--- config.mk ---
export PLATFORM = asap7
export DESIGN_NAME = uart_tx_sched
export DESIGN_NICKNAME = d
export VERILOG_FILES = /design/src/rtl/uart_tx_sched.sv
export SDC_FILE = /design/constraint.sdc
export NUM_CORES = 1
export LEC_CHECK = 0
export BUFFER_PORTS_ARGS = -buffer_cell BUFx2_ASAP7_75t_R
export CAP_MARGIN = 40
export CELL_PAD_IN_SITES_DETAIL_PLACEMENT = 1
export CELL_PAD_IN_SITES_GLOBAL_PLACEMENT = 1
export CORE_MARGIN = 2.5
export CORE_UTILIZATION = 40
export CORNER = BC
export DETAILED_ROUTE_END_ITERATION = 10
export PLACE_DENSITY = 0.78
export SYNTH_ARGS = -nofsm -noshare
export SYNTH_HDL_FRONTEND = slang
export SYNTH_SLANG_ARGS = --single-unit
--- constraint.sdc ---
# times in ps, capacitances in fF
create_clock -name sys_clk -period 160 [get_ports sys_clk]
set_input_delay 8 -clock sys_clk [delete_from_list [all_inputs] [get_ports sys_clk]]
set_output_delay 8 -clock sys_clk [all_outputs]
set_load 5 [all_outputs]
--- src/rtl/uart_tx_sched.sv ---
// uart_tx_sched: round-robin scheduler sharing one UART TX byte transmitter among N requesters.
// Optional UART_TX_CHID_EN: each payload is preceded by the header byte 8'hA0 | grant_id.
module uart_tx_sched #(
  parameter int N            = 2,
  parameter int LOAD_TIMEOUT = 16
) (
  input  logic           sys_clk,
  input  logic           rst_n,
  input  logic [N-1:0]   req,
  input  logic [8*N-1:0] req_data,
  output logic [N-1:0]   ack,
  input  logic           busy_flag,
  output logic           tx_en,
  output logic [7:0]     data_in,
  output logic [1:0]     grant_id,
  output logic           active,
  output logic           err
);

  typedef enum logic [2:0] {
    S_IDLE,
    S_LOAD,
    S_WAIT
`ifdef UART_TX_CHID_EN
    , S_HDR_LOAD,
    S_HDR_WAIT
`endif
  } state_e;

  localparam logic [7:0] TO_LAST = 8'(LOAD_TIMEOUT - 1);

  state_e            state_q, state_d;
  logic [1:0]        last_q, last_d;
  logic [7:0]        pay_q, pay_d;
  logic [7:0]        cnt_q, cnt_d;
  logic              tx_en_q, tx_en_d;
  logic [7:0]        data_q, data_d;
  logic [1:0]        gid_q, gid_d;
  logic [N-1:0]      ack_q, ack_d;
  logic              err_q, err_d;
  logic              active_q, active_d;

  logic [N-1:0][7:0] req_byte;
  logic              win_vld;
  logic [1:0]        win_idx;
  logic [7:0]        win_byte;
  logic [N-1:0]      win_ack;

  for (genvar i = 0; i < N; i++) begin : g_unpack
    assign req_byte[i] = req_data[8*i +: 8];
  end

  // Scan from farthest to nearest so the requester right after `last` wins.
  always_comb begin
    win_vld  = 1'b0;
    win_idx  = '0;
    for (int k = N; k >= 1; k--) begin
      for (int i = 0; i < N; i++) begin
        if (req[i] && (((int'(last_q) + k) % N) == i)) begin
          win_vld = 1'b1;
          win_idx = 2'(i);
        end
      end
    end
    win_byte = '0;
    win_ack  = '0;
    for (int i = 0; i < N; i++) begin
      if (win_idx == 2'(i)) begin
        win_byte   = req_byte[i];
        win_ack[i] = 1'b1;
      end
    end
  end

  always_comb begin
    state_d = state_q;
    last_d  = last_q;
    pay_d   = pay_q;
    cnt_d   = cnt_q;
    tx_en_d = tx_en_q;
    data_d  = data_q;
    gid_d   = gid_q;
    ack_d   = '0;
    err_d   = 1'b0;
    case (state_q)
      S_IDLE: begin
        if (win_vld && !busy_flag) begin
          last_d  = win_idx;
          gid_d   = win_idx;
          pay_d   = win_byte;
          ack_d   = win_ack;
          tx_en_d = 1'b1;
          cnt_d   = '0;
`ifdef UART_TX_CHID_EN
          state_d = S_HDR_LOAD;
          data_d  = 8'hA0 | {6'b0, win_idx};
`else
          state_d = S_LOAD;
          data_d  = win_byte;
`endif
        end
      end
`ifdef UART_TX_CHID_EN
      S_HDR_LOAD: begin
        if (busy_flag) begin
          tx_en_d = 1'b0;
          state_d = S_HDR_WAIT;
        end else if (cnt_q == TO_LAST) begin
          // Header lost: the payload is dropped with it under a single err pulse.
          tx_en_d = 1'b0;
          err_d   = 1'b1;
          state_d = S_IDLE;
        end else begin
          cnt_d = cnt_q + 8'd1;
        end
      end
      S_HDR_WAIT: begin
        if (!busy_flag) begin
          tx_en_d = 1'b1;
          data_d  = pay_q;
          cnt_d   = '0;
          state_d = S_LOAD;
        end
      end
`endif
      S_LOAD: begin
        data_d = pay_q;
        if (busy_flag) begin
          tx_en_d = 1'b0;
          state_d = S_WAIT;
        end else if (cnt_q == TO_LAST) begin
          tx_en_d = 1'b0;
          err_d   = 1'b1;
          state_d = S_IDLE;
        end else begin
          cnt_d = cnt_q + 8'd1;
        end
      end
      S_WAIT: begin
        if (!busy_flag) state_d = S_IDLE;
      end
      default: state_d = S_IDLE;
    endcase
    active_d = (state_d != S_IDLE);
  end

  always_ff @(posedge sys_clk or negedge rst_n) begin
    if (!rst_n) begin
      state_q  <= S_IDLE;
      last_q   <= 2'(N - 1);
      pay_q    <= '0;
      cnt_q    <= '0;
      tx_en_q  <= 1'b0;
      data_q   <= '0;
      gid_q    <= '0;
      ack_q    <= '0;
      err_q    <= 1'b0;
      active_q <= 1'b0;
    end else begin
      state_q  <= state_d;
      last_q   <= last_d;
      pay_q    <= pay_d;
      cnt_q    <= cnt_d;
      tx_en_q  <= tx_en_d;
      data_q   <= data_d;
      gid_q    <= gid_d;
      ack_q    <= ack_d;
      err_q    <= err_d;
      active_q <= active_d;
    end
  end

  assign ack      = ack_q;
  assign tx_en    = tx_en_q;
  assign data_in  = data_q;
  assign grant_id = gid_q;
  assign active   = active_q;
  assign err      = err_q;

endmodule

# ---- Yosys cells after proc, flatten, opt, wreduce, memory -nomap -nowiden
# Index checks and enable logic that the tools add are counted.
dict set report word_totals {
  elab_cells 72
  n_memories 0
  reg_bits 35
  in_bits 21
  mem_bits_rw 0
  latch_bits 0
  out_inout_bits 15
  rom_bits 0
}
dict set report op_classes {
  n_mul 0
  addsub 3
  magnitude_cmp 0
  n_eq_ne 10
  reduce_logical 16
  div 0
  muxes 31
  bitwise 2
  shifts 0
}
# cell count
set ops {}
lappend ops {{32-bit zero test} 2}
lappend ops {{8-bit 2-to-1 mux} 6}
lappend ops {{8-bit one-hot mux with 2 select lines} 2}
lappend ops {{1-bit 2-to-1 mux} 13}
lappend ops {{3-bit 2-to-1 mux} 4}
lappend ops {{3-bit one-hot mux with 3 select lines} 1}
lappend ops {{8-bit by 1-bit adder with 8-bit output (second input constant)} 1}
lappend ops {{8-bit by 4-bit == test with 1-bit output (second input constant)} 1}
lappend ops {{2-bit 2-to-1 mux} 4}
lappend ops {{2-bit != test (second input constant)} 3}
lappend ops {{1-bit logical AND} 5}
lappend ops {{2-bit == test (second input constant)} 2}
lappend ops {{2-bit AND reduction} 2}
lappend ops {{4-bit AND reduction} 1}
lappend ops {{3-bit by 1-bit == test with 1-bit output (second input constant)} 1}
lappend ops {{3-bit by 2-bit == test with 1-bit output (second input constant)} 1}
lappend ops {{3-bit zero test} 1}
lappend ops {{3-bit != test (second input constant)} 1}
lappend ops {{3-bit AND reduction} 1}
lappend ops {{3-bit nonzero test} 1}
lappend ops {{1-bit adder (second input constant)} 2}
lappend ops {{1-bit bitwise AND (first input constant)} 2}
lappend ops {{2-bit by 1-bit == test with 1-bit output (second input constant)} 1}
lappend ops {{2-bit zero test} 1}
lappend ops {{3 further kinds} 3}

# ---- Logic depth before layout (Yosys ltp)
# Gate-level depths: netlist (run 1).
dict set report depth {
  ltp_word 12
  mapped_depth 6
  ltp_nobuf 4
}

# ---- Worst setup path before layout (run 1)
# Ideal clock, no wire load.
dict set report synth_timing {
  path_kind {register -> register}
  startpoint {register cnt_q[0]}
  endpoint {register cnt_q[1]}
  period_less_slack_ps 178.0
  setup_time_ps 14.8
  t_required_ps 145.2
  slack_ps -18.0
  arrival_time_ps 163.2
  n_path_buf 0
  stages_incl_launch_ff 5
  path_cell_list {DFFASRHQNx1 -> OR4x2 -> NOR3x1 -> OR2x2 -> OA211x2}
}
dict set report synth_between {
  elab_chain_len 4
  elab_cells_between_ends 7
  cone_classes {1 x add/sub; 2 x eq/ne; 3 x mux; 1 x reduce/logical}
}
# item line
set synth_lines {}
lappend synth_lines {{start, declared} 35} ;# logic [7:0] cnt_q, cnt_d;
lappend synth_lines {{start signal, assigned} 163} ;# cnt_q <= cnt_d;
lappend synth_lines {{8-bit by 1-bit adder with 8-bit output} 136} ;# cnt_d = cnt_q + 8'd1;
lappend synth_lines {{8-bit 2-to-1 mux} 131} ;# end else if (cnt_q == TO_LAST) begin
lappend synth_lines {{8-bit 2-to-1 mux} 128} ;# if (busy_flag) begin
lappend synth_lines {{8-bit one-hot mux with 2 select lines} 85} ;# case (state_q)
# Parallel ways exist; a longest one is shown, timed or not. The select of a mux whose other input is x is not followed.
# A chain may end at the register's enable or synchronous reset.

# ---- Worst setup path after layout (run 1)
dict set report layout_timing {
  startpoint {register cnt_q[0]}
  endpoint {register cnt_q[3]}
}
# The elaborated chain is that of the path after synthesis.

==> results.cfg, run 1 <==
[run_status]
status = complete, but fails checks
violations = negative setup slack

[setup_path]
cpPeakStageDelay_ps = 46
worst-path-buf-inv = 0
arrival_ps = 196
worstSetupPathType = register to register
cp_top_family = simple AND/OR/NAND/NOR gates
cp_slowest_cell = DFFASRHQNx1
path_cells = OR4x2 -> OR3x1 -> AO21x1 -> OA211x2
cp.required_ps = 193
worst-path-max-fanout = 6
endpoint_kind = register
start_kind = register

[power_and_ir_drop]
power.density_nw_per_um2 = 37070
p_leak_nw = 16.62
ir_drop_mv = 7.735
p_int_mw = 0.7841
clockPowerShare = 0.139
p_switching_mw = 0.4865
pwr-share-comb = 0.496
switching_share = 0.3829
power_frac_seq = 0.365

[clocking]
ctsHtreeMaxLevel = 2
cts_root_buffer = BUFx2
cts_tree = done
numCtsBuffers = 5
path_clk_slew_ps = 21
cts_buffer_depth = 2
clock-sinks = 33
clock_latency_ps = 37

[synthesis]
ys_warn_count = 1
synth_top_area_frac = 0.5147
syn_area_um2 = 24.31
synth_area_leaders = DFFASRHQNx1 (51%), INVx1 (5.9%), AO21x1 (5.0%)
synth_ff_type = DFFASRHQNx1
yosys-top-cells-count = DFFASRHQNx1 (33), INVx1 (33), AO21x1 (14), AND2x2 (11)
yosysSeqAreaShare = 0.5147
async_flop_share = 1.000
syn_area_per_cell_um2 = 0.1455
ys_ff_latch = 33
synth_top_cell_by_area = DFFASRHQNx1
ys_types = 28
synthCells = 167

[min_path]
hold_class = input port to register

[run]
drv_cap = 0

[timing]
holdWs_ps = 7.227
rsz0062_at_grt = yes
skew_ps = 2.641
worstMarginPinSlew_ps = 72.13
setup_slack_ps = -2.748
hold_viol_final = 0
relSlewSlack = 0.7746
report.final.slew_viol_count = 0
final.period_utilization = 1.017
setup-violations-final = 4
min_period_ps = 162.7
fmax_mhz = 6144

[cells_and_area]
fin_nets = 299
fin_cells = 334
area_growth_syn_to_layout_pct = 41.03
design_area_um2 = 34.28
drive_above_1_share = 0.4353
utilization = 0.5872
num_antenna_cells = 0

[grt]
track_usage = 0.04603
grt_max_degree = 23
grt_pass1_vias = 1882
overflow = 0
grt_pass1_wl_um = 967

[detailed_routing]
drtIter0Drc = 67
dr.pass1.iters = 2
wl_per_cell_um = 1.898
via_per_inst = 5.916
vias = 1976
drc = 0
routed_wl_um = 634
antenna_left = 0

[placed_design]
port_buffers = 34
dpl_cell_area_um2 = 31.29
gp_congestion = 0.5316
post-dp-hpwl_um = 438.6
dp_cells = 303

[floorplan]
fp.dieH_um = 12.80
core_area_um2 = 58.38
num_rows = 28
die_area_um2 = 163.7
ios = 36
die-width_um = 12.80
start_util = 0.4163
==> metrics by stage <==
stage | power [mW] | setup WS (ps) | TNS (ps)
2_1_floorplan | 0.8965 | -12.10 | -54.01
3_3_place_gp | 1.063 | 2.115 | 0
3_5_place_dp | 1.067 | -1.394 | -3.089
4_1_cts | 1.253 | -2.064 | -5.535
5_1_grt | 1.320 | -7.077 | -33.69
6_report | 1.271 | -2.748 | -7.706
==> layout make-up <==
cell class	count	area [µm²]
clock buffer	7	0.6124
inverter	35	1.575
sequential	33	12.51
timing repair buffer	78	6.182
fill	437	24.10
multi-input combinational	91	10.28
tie	34	1.487
tap	56	1.633
==> state kept, by name (all words and copies together), names as in the netlist <==
| name | cells |
|---|---|
| err | 1 |
| tx_en | 1 |
| pay_q | 8 |
| cnt_q | 8 |
| ack | 2 |
| data_in | 8 |
| active | 1 |
| last_q | 1 |
| grant_id | 1 |
| state_q | 2 |
==> worst paths after layout <==
| path | start | slack [ps] | to | depth (start not counted) |
|---|---|---|---|---|
| max in group asynchronous | rst_n | 112 | state_q[0] | 5 |
| min reg2reg | tx_en | 39 | tx_en | 1 |
| min | req[0] | 7 | ack[0] | 3 |
| max | cnt_q[0] | -3 | cnt_q[3] | 4 |
| max reg2reg | cnt_q[0] | -3 | cnt_q[3] | 4 |
| min in group asynchronous | rst_n | 11 | last_q[0] | 5 |
==> power by group through the flow <==
stage | logic, mW | registers (mW) | clock network [mW]
finish | 0.630 | 0.464 | 0.176
detailed placement | 0.594 | 0.473 | 0
floorplan | 0.418 | 0.479 | 0
CTS | 0.609 | 0.464 | 0.180
global placement | 0.592 | 0.471 | 0
global route | 0.661 | 0.470 | 0.189
==> cell families after synthesis <==
kind of cell,count (synthesis),synth area share
AND/OR/NAND/NOR,46,0.1860
AO/OA/AOI/OAI,44,0.2088
buffers and inverters,42,0.08698
flip-flops,33,0.5147
other,2,0.003599
==> cells in the final DEF, fill, tap and decap left out <==
cell type    Yosys  layout
AND5x2           1       2
INVx1           33      32
AO221x1          8       8
OR3x2            0       1
AOI22x1          1       1
OR4x1            5       4
AND4x1           3       3
NOR3x1           2       1
TIELOx1          1       1
NOR2x1           4       3
AO22x1           1       1
NAND2x2          0       1
BUFx8            0       1
AO32x1           7       7
OR4x2            1       2
NAND2x1          8       7
AND3x4           0       1
OAI21x1          2       2
AO21x1          14      14
NOR3x2           0       1
BUFx3            3      19
OR3x1            4       3
TIEHIx1          1      33
OA211x2          6       6
OA21x2           3       3
AND3x1           4       3
DFFASRHQNx1     33      33
OR2x2            3       3
AND2x2          11      11
BUFx2            4      62
AO211x2          1       1
NOR2x2           0       1
BUFx6f           0       3
AOI21x1          1       1
INVx2            2       3
==> worst min-delay path, cell delays in order <==
cell    delay, ps
BUFx2          11
BUFx2          17
AND5x2         21
==> routing by layer <==
metal	wire length, µm	track usage	part of all wire	vias up
M6	0	0	0	0
M1	-	-	-	760
M2	243	0.09734	0.38	1072
M7	0	0	0	-
M5	48	0.02539	0.076	2
M4	50	0.01355	0.079	40
M3	291	0.08875	0.46	102
==> timing repair <==
item | CTS | global route
pin swaps | 2 | 4
hold endpoints to repair | 41 | 0
setup endpoints to repair | 5 | 23
resized for setup | 0 | 11
gates cloned | 0 | 1
setup buffers | 1 | 0
hold buffers | 22 | 0
No activity file was read; power rests on OpenSTA's default activity.
==> inputs of run 2 (changes only) <==
--- a/config.mk
+++ b/config.mk
@@ -10,10 +10,10 @@
 export CELL_PAD_IN_SITES_DETAIL_PLACEMENT = 1
 export CELL_PAD_IN_SITES_GLOBAL_PLACEMENT = 1
 export CORE_MARGIN = 2.5
-export CORE_UTILIZATION = 40
+export CORE_UTILIZATION = 44
 export CORNER = BC
 export DETAILED_ROUTE_END_ITERATION = 10
-export PLACE_DENSITY = 0.78
+export PLACE_DENSITY = 0.81
 export SYNTH_ARGS = -nofsm -noshare
 export SYNTH_HDL_FRONTEND = slang
 export SYNTH_SLANG_ARGS = --single-unit
==> constraint.sdc (replaced) <==
# times in ps, capacitances in fF
create_clock -name sys_clk -period 190 [get_ports sys_clk]
set_input_delay 9.5 -clock sys_clk [delete_from_list [all_inputs] [get_ports sys_clk]]
set_output_delay 9.5 -clock sys_clk [all_outputs]
set_load 5 [all_outputs]
==> results.cfg, run 2 (synthesis results as in run 1) <==
[placed_design]
post-dp-hpwl_um = 446.7
dp_cells = 286
dp_slack_ps = 17.56
gp_congestion = 0.5401
port_buffers = 34

[grt]
grt_max_degree = 26
overflow = 0
grt_pass1_wl_um = 960
grt_pass1_vias = 1943
track_usage = 0.04930

[cells_and_area]
area_growth_syn_to_layout_pct = 32.45
fin_nets = 284
fin_cells = 316
drive_above_1_share = 0.3788
final_common_cell = BUFx2
num_antenna_cells = 0
final_cell_mix = BUFx2 (61), INVx1 (33), DFFASRHQNx1 (33), TIEHIx1 (33), AO21x1 (14)

[setup_path]
worst-path-max-fanout = 7
arrival_ps = 203
endpoint_kind = register
start_kind = register
worstSetupPathType = register to register
cp.required_ps = 217

[power_and_ir_drop]
p_int_mw = 0.6454
ir_drop_mv = 6.306
power.density_nw_per_um2 = 32800
pwr-share-comb = 0.466
total_power_mw = 1.056
clockPowerShare = 0.162
p_switching_mw = 0.4105
p_leak_nw = 14.50
power_frac_seq = 0.372
switching_share = 0.3888

[min_path]
hold_class = input port to register

[clocking]
cts_root_buffer = BUFx2
cts_setup_buffers = 0
cts_tree = done
clock-sinks = 33
path_clk_slew_ps = 24
cts_buffer_depth = 2
ctsHtreeMaxLevel = 2
numCtsBuffers = 5
cts_resized = 0
cts_hold_buf = 21
clock_latency_ps = 38

[floorplan]
core_area_um2 = 51.55
num_rows = 26
fp.dieH_um = 12.43
die-width_um = 12.43
start_util = 0.4714
ios = 36
die_area_um2 = 154.6

[timing]
rsz0062_at_grt = no
fmax_mhz = 5694
relSlewSlack = 0.7309
skew_ps = 3.423
report.final.slew_viol_count = 0
min_period_ps = 175.6
hold_viol_final = 0
tns_ps = 0
worstMarginPinSlew_ps = 86.12
setup_slack_ps = 14.39
setup-violations-final = 0
final.period_utilization = 0.9243

[detailed_routing]
via_per_inst = 6.006
antenna_left = 0
routed_wl_um = 609
dr.pass1.iters = 4
vias = 1898
wl_per_cell_um = 1.927
drc = 0
drtIter0Drc = 58

[run]
drv_cap = 0

[run_status]
status = finished clean
[run 2: changes by cell type in the layout (fill, tap and decap cells not counted), sizes merged]
cell / change
BUF: -15
AND5: -1
INV: +2
[run 2: per-stage QoR]
step	cell area (µm²)	hold WS [ps]	utilization
2_1_floorplan	25.70	-16.29	-
3_3_place_gp	29.85	30.98	0.5789
3_5_place_dp	29.85	31.77	0.5789
4_1_cts	32.12	0.2162	0.6230
5_1_grt	32.19	0.5889	0.6244
6_report	32.19	1.588	0.6244
[run 2: area by class of cell]
class	instances	area [µm²]
well taps	52	1.516
clock buffers	6	0.5978
flip-flops and latches	33	12.51
repair buffers	64	4.782
multi-input cells	90	9.594
inverters	35	1.560
fillers	403	19.36
tie cells	34	1.487
clock inverters	2	0.1458
[run 2: path summary, 6_finish.rpt]
path | slack (ps) | depth (start not counted) | end | from
worst max-delay path | 14 | 4 | cnt_q[3] | cnt_q[0]
min in group asynchronous | 5 | 3 | data_in[5] | rst_n
worst min-delay path | 2 | 3 | data_in[2] | req_data[10]
worst min register to register | 40 | 1 | tx_en | tx_en
worst max register to register | 14 | 4 | cnt_q[3] | cnt_q[0]
max in group asynchronous | 134 | 4 | pay_q[3] | rst_n
[run 2: power groups by stage]
stage | sequential [mW] | clock [mW] | combinational, mW
floorplan | 0.403 | 0 | 0.352
global placement | 0.399 | 0 | 0.468
detailed placement | 0.402 | 0 | 0.476
CTS | 0.394 | 0.173 | 0.493
global route | 0.399 | 0.181 | 0.517
finish | 0.393 | 0.171 | 0.492
[run 2: per-layer routing]
layer  vias to the layer above  GRT usage  wire length (µm)
M7                           -          0                 0
M6                           0          0                 0
M5                           0    0.01872                38
M4                          22    0.02410                63
M3                         109     0.1016               300
M2                        1039    0.09543               207
M1                         728          -                 -
[run 2: worst max-delay path, stage by stage (launching register included)]
cell         delay (ps)
DFFASRHQNx1          47
OR4x2                43
NOR3x1               28
OR2x2                26
OA211x2              20
==> inputs of run 3 (changes only) <==
--- a/config.mk
+++ b/config.mk
@@ -13,7 +13,7 @@
 export CORE_UTILIZATION = 44
 export CORNER = BC
 export DETAILED_ROUTE_END_ITERATION = 10
-export PLACE_DENSITY = 0.81
+export PLACE_DENSITY_LB_ADDON = 0.1
 export SYNTH_ARGS = -nofsm -noshare
 export SYNTH_HDL_FRONTEND = slang
 export SYNTH_SLANG_ARGS = --single-unit
==> results.cfg, run 3 (synthesis results as in run 1) <==
[timing]
worstMarginPinSlew_ps = 97.83
min_period_ps = 173.2
report.final.slew_viol_count = 0
relSlewSlack = 0.6943
holdWs_ps = 1.123
rsz0062_at_grt = no
setup-violations-final = 0
tns_ps = 0
setup_slack_ps = 16.76
skew_ps = 3.427
final.period_utilization = 0.9118
hold_viol_final = 0
fmax_mhz = 5772

[power_and_ir_drop]
power.density_nw_per_um2 = 33720
total_power_mw = 1.090
ir_drop_mv = 5.967
p_leak_nw = 14.72

[clocking]
clock_latency_ps = 38
clock-sinks = 33
cts_hold_buf = 20
cts_setup_buffers = 0
cts_resized = 0
cts_root_buffer = BUFx2
numCtsBuffers = 5
cts_tree = done
path_clk_slew_ps = 24
cts_buffer_depth = 2
ctsHtreeMaxLevel = 2

[setup_path]
cp.required_ps = 216
cp_slowest_cell = DFFASRHQNx1
cpPeakStageDelay_ps = 48
worstSetupPathType = register to register
arrival_ps = 199
path_cells = BUFx3 -> AND5x2 -> AO32x1 -> BUFx2 -> AO221x1
start_kind = register
worst-path-max-fanout = 9
r2r_setup_slack_ps = 17
endpoint_kind = register

[cells_and_area]
multi_input_area_um2 = 9.594
fin_nets = 283
num-fill-cells = 403
drive_above_1_share = 0.3764
final_cell_mix = BUFx2 (59), INVx1 (33), DFFASRHQNx1 (33), TIEHIx1 (33), AO21x1 (14)
design_area_um2 = 32.31
final_common_cell = BUFx2
area_growth_syn_to_layout_pct = 32.93
seq_area_um2 = 12.51
num_antenna_cells = 0

[floorplan]
start_util = 0.4714
die-width_um = 12.43
num_rows = 26
core_area_um2 = 51.55
fp.dieH_um = 12.43
die_area_um2 = 154.6
ios = 36

[run]
drv_cap = 0

[grt]
overflow = 0
track_usage = 0.05062
grt_pass1_vias = 1965
grt_max_degree = 31
grt_pass1_wl_um = 986

[placed_design]
dpl_cell_area_um2 = 29.93
post-dp-hpwl_um = 453.5
port_buffers = 34
dp_slack_ps = 25.63
gp_congestion = 0.5220

[detailed_routing]
wl_per_cell_um = 2.006
drtIter0Drc = 40
antenna_left = 0
via_per_inst = 6.051
routed_wl_um = 632
dr.pass1.iters = 3
drc = 0
vias = 1906

[run_status]
status = finished clean

[min_path]
hold_class = input port to register
## run 3: cell count changes in the layout (fill, tap and decap cells not counted)
cell    delta
BUFx12     +1
BUFx3      +1
BUFx2      -2
INVx4      +1
INVx3      -2
## run 3: worst paths after layout
| check | start | end | depth (start not counted) |
|---|---|---|---|
| worst max-delay path | state_q[0] | data_in[2] | 5 |
| worst min-delay path | req_data[13] | data_in[5] | 3 |
| worst max register to register | state_q[0] | data_in[2] | 5 |
| worst min register to register | tx_en | tx_en | 1 |
| max in group asynchronous | rst_n | cnt_q[5] | 4 |
| min in group asynchronous | rst_n | pay_q[3] | 3 |
## run 3: per-stage QoR
stage,util,cells
floorplan,-,199
global route,0.6267,315
finish,0.6267,315
global placement,0.5806,287
CTS,0.6267,315
detailed placement,0.5806,287
## run 3: worst max-delay path: cells and delay by family (launching register included)
| family | cells | cell delay (ps) |
|---|---|---|
| simple gates | 1 | 38 |
| flops | 1 | 48 |
| buf+inv | 2 | 36 |
| compound gates | 2 | 38 |
## run 3: cell type report
| type | count | share of cell area |
|---|---|---|
| clock buffers | 7 | 0.02572 |
| clock inverters | 1 | 0.002708 |
| inverters | 35 | 0.04829 |
| multi-input cells | 90 | 0.2969 |
| flip-flops and latches | 33 | 0.3872 |
| well taps | 52 | 0.04693 |
| tie cells | 34 | 0.04603 |
| repair buffers | 63 | 0.1462 |
## run 3: layer usage
metal,track usage,vias up,wire length [µm]
M4,0.02410,28,61
M2,0.09366,1033,211
M1,-,726,-
M7,0,-,0
M3,0.1111,119,327
M5,0.01578,0,31
M6,0,0,0
## run 3: where the power goes
group / total [mW] / switching [mW] / internal, mW
Combinational: 0.491 / 0.278 / 0.213
Clock: 0.204 / 0.0939 / 0.110
Sequential: 0.395 / 0.0400 / 0.355
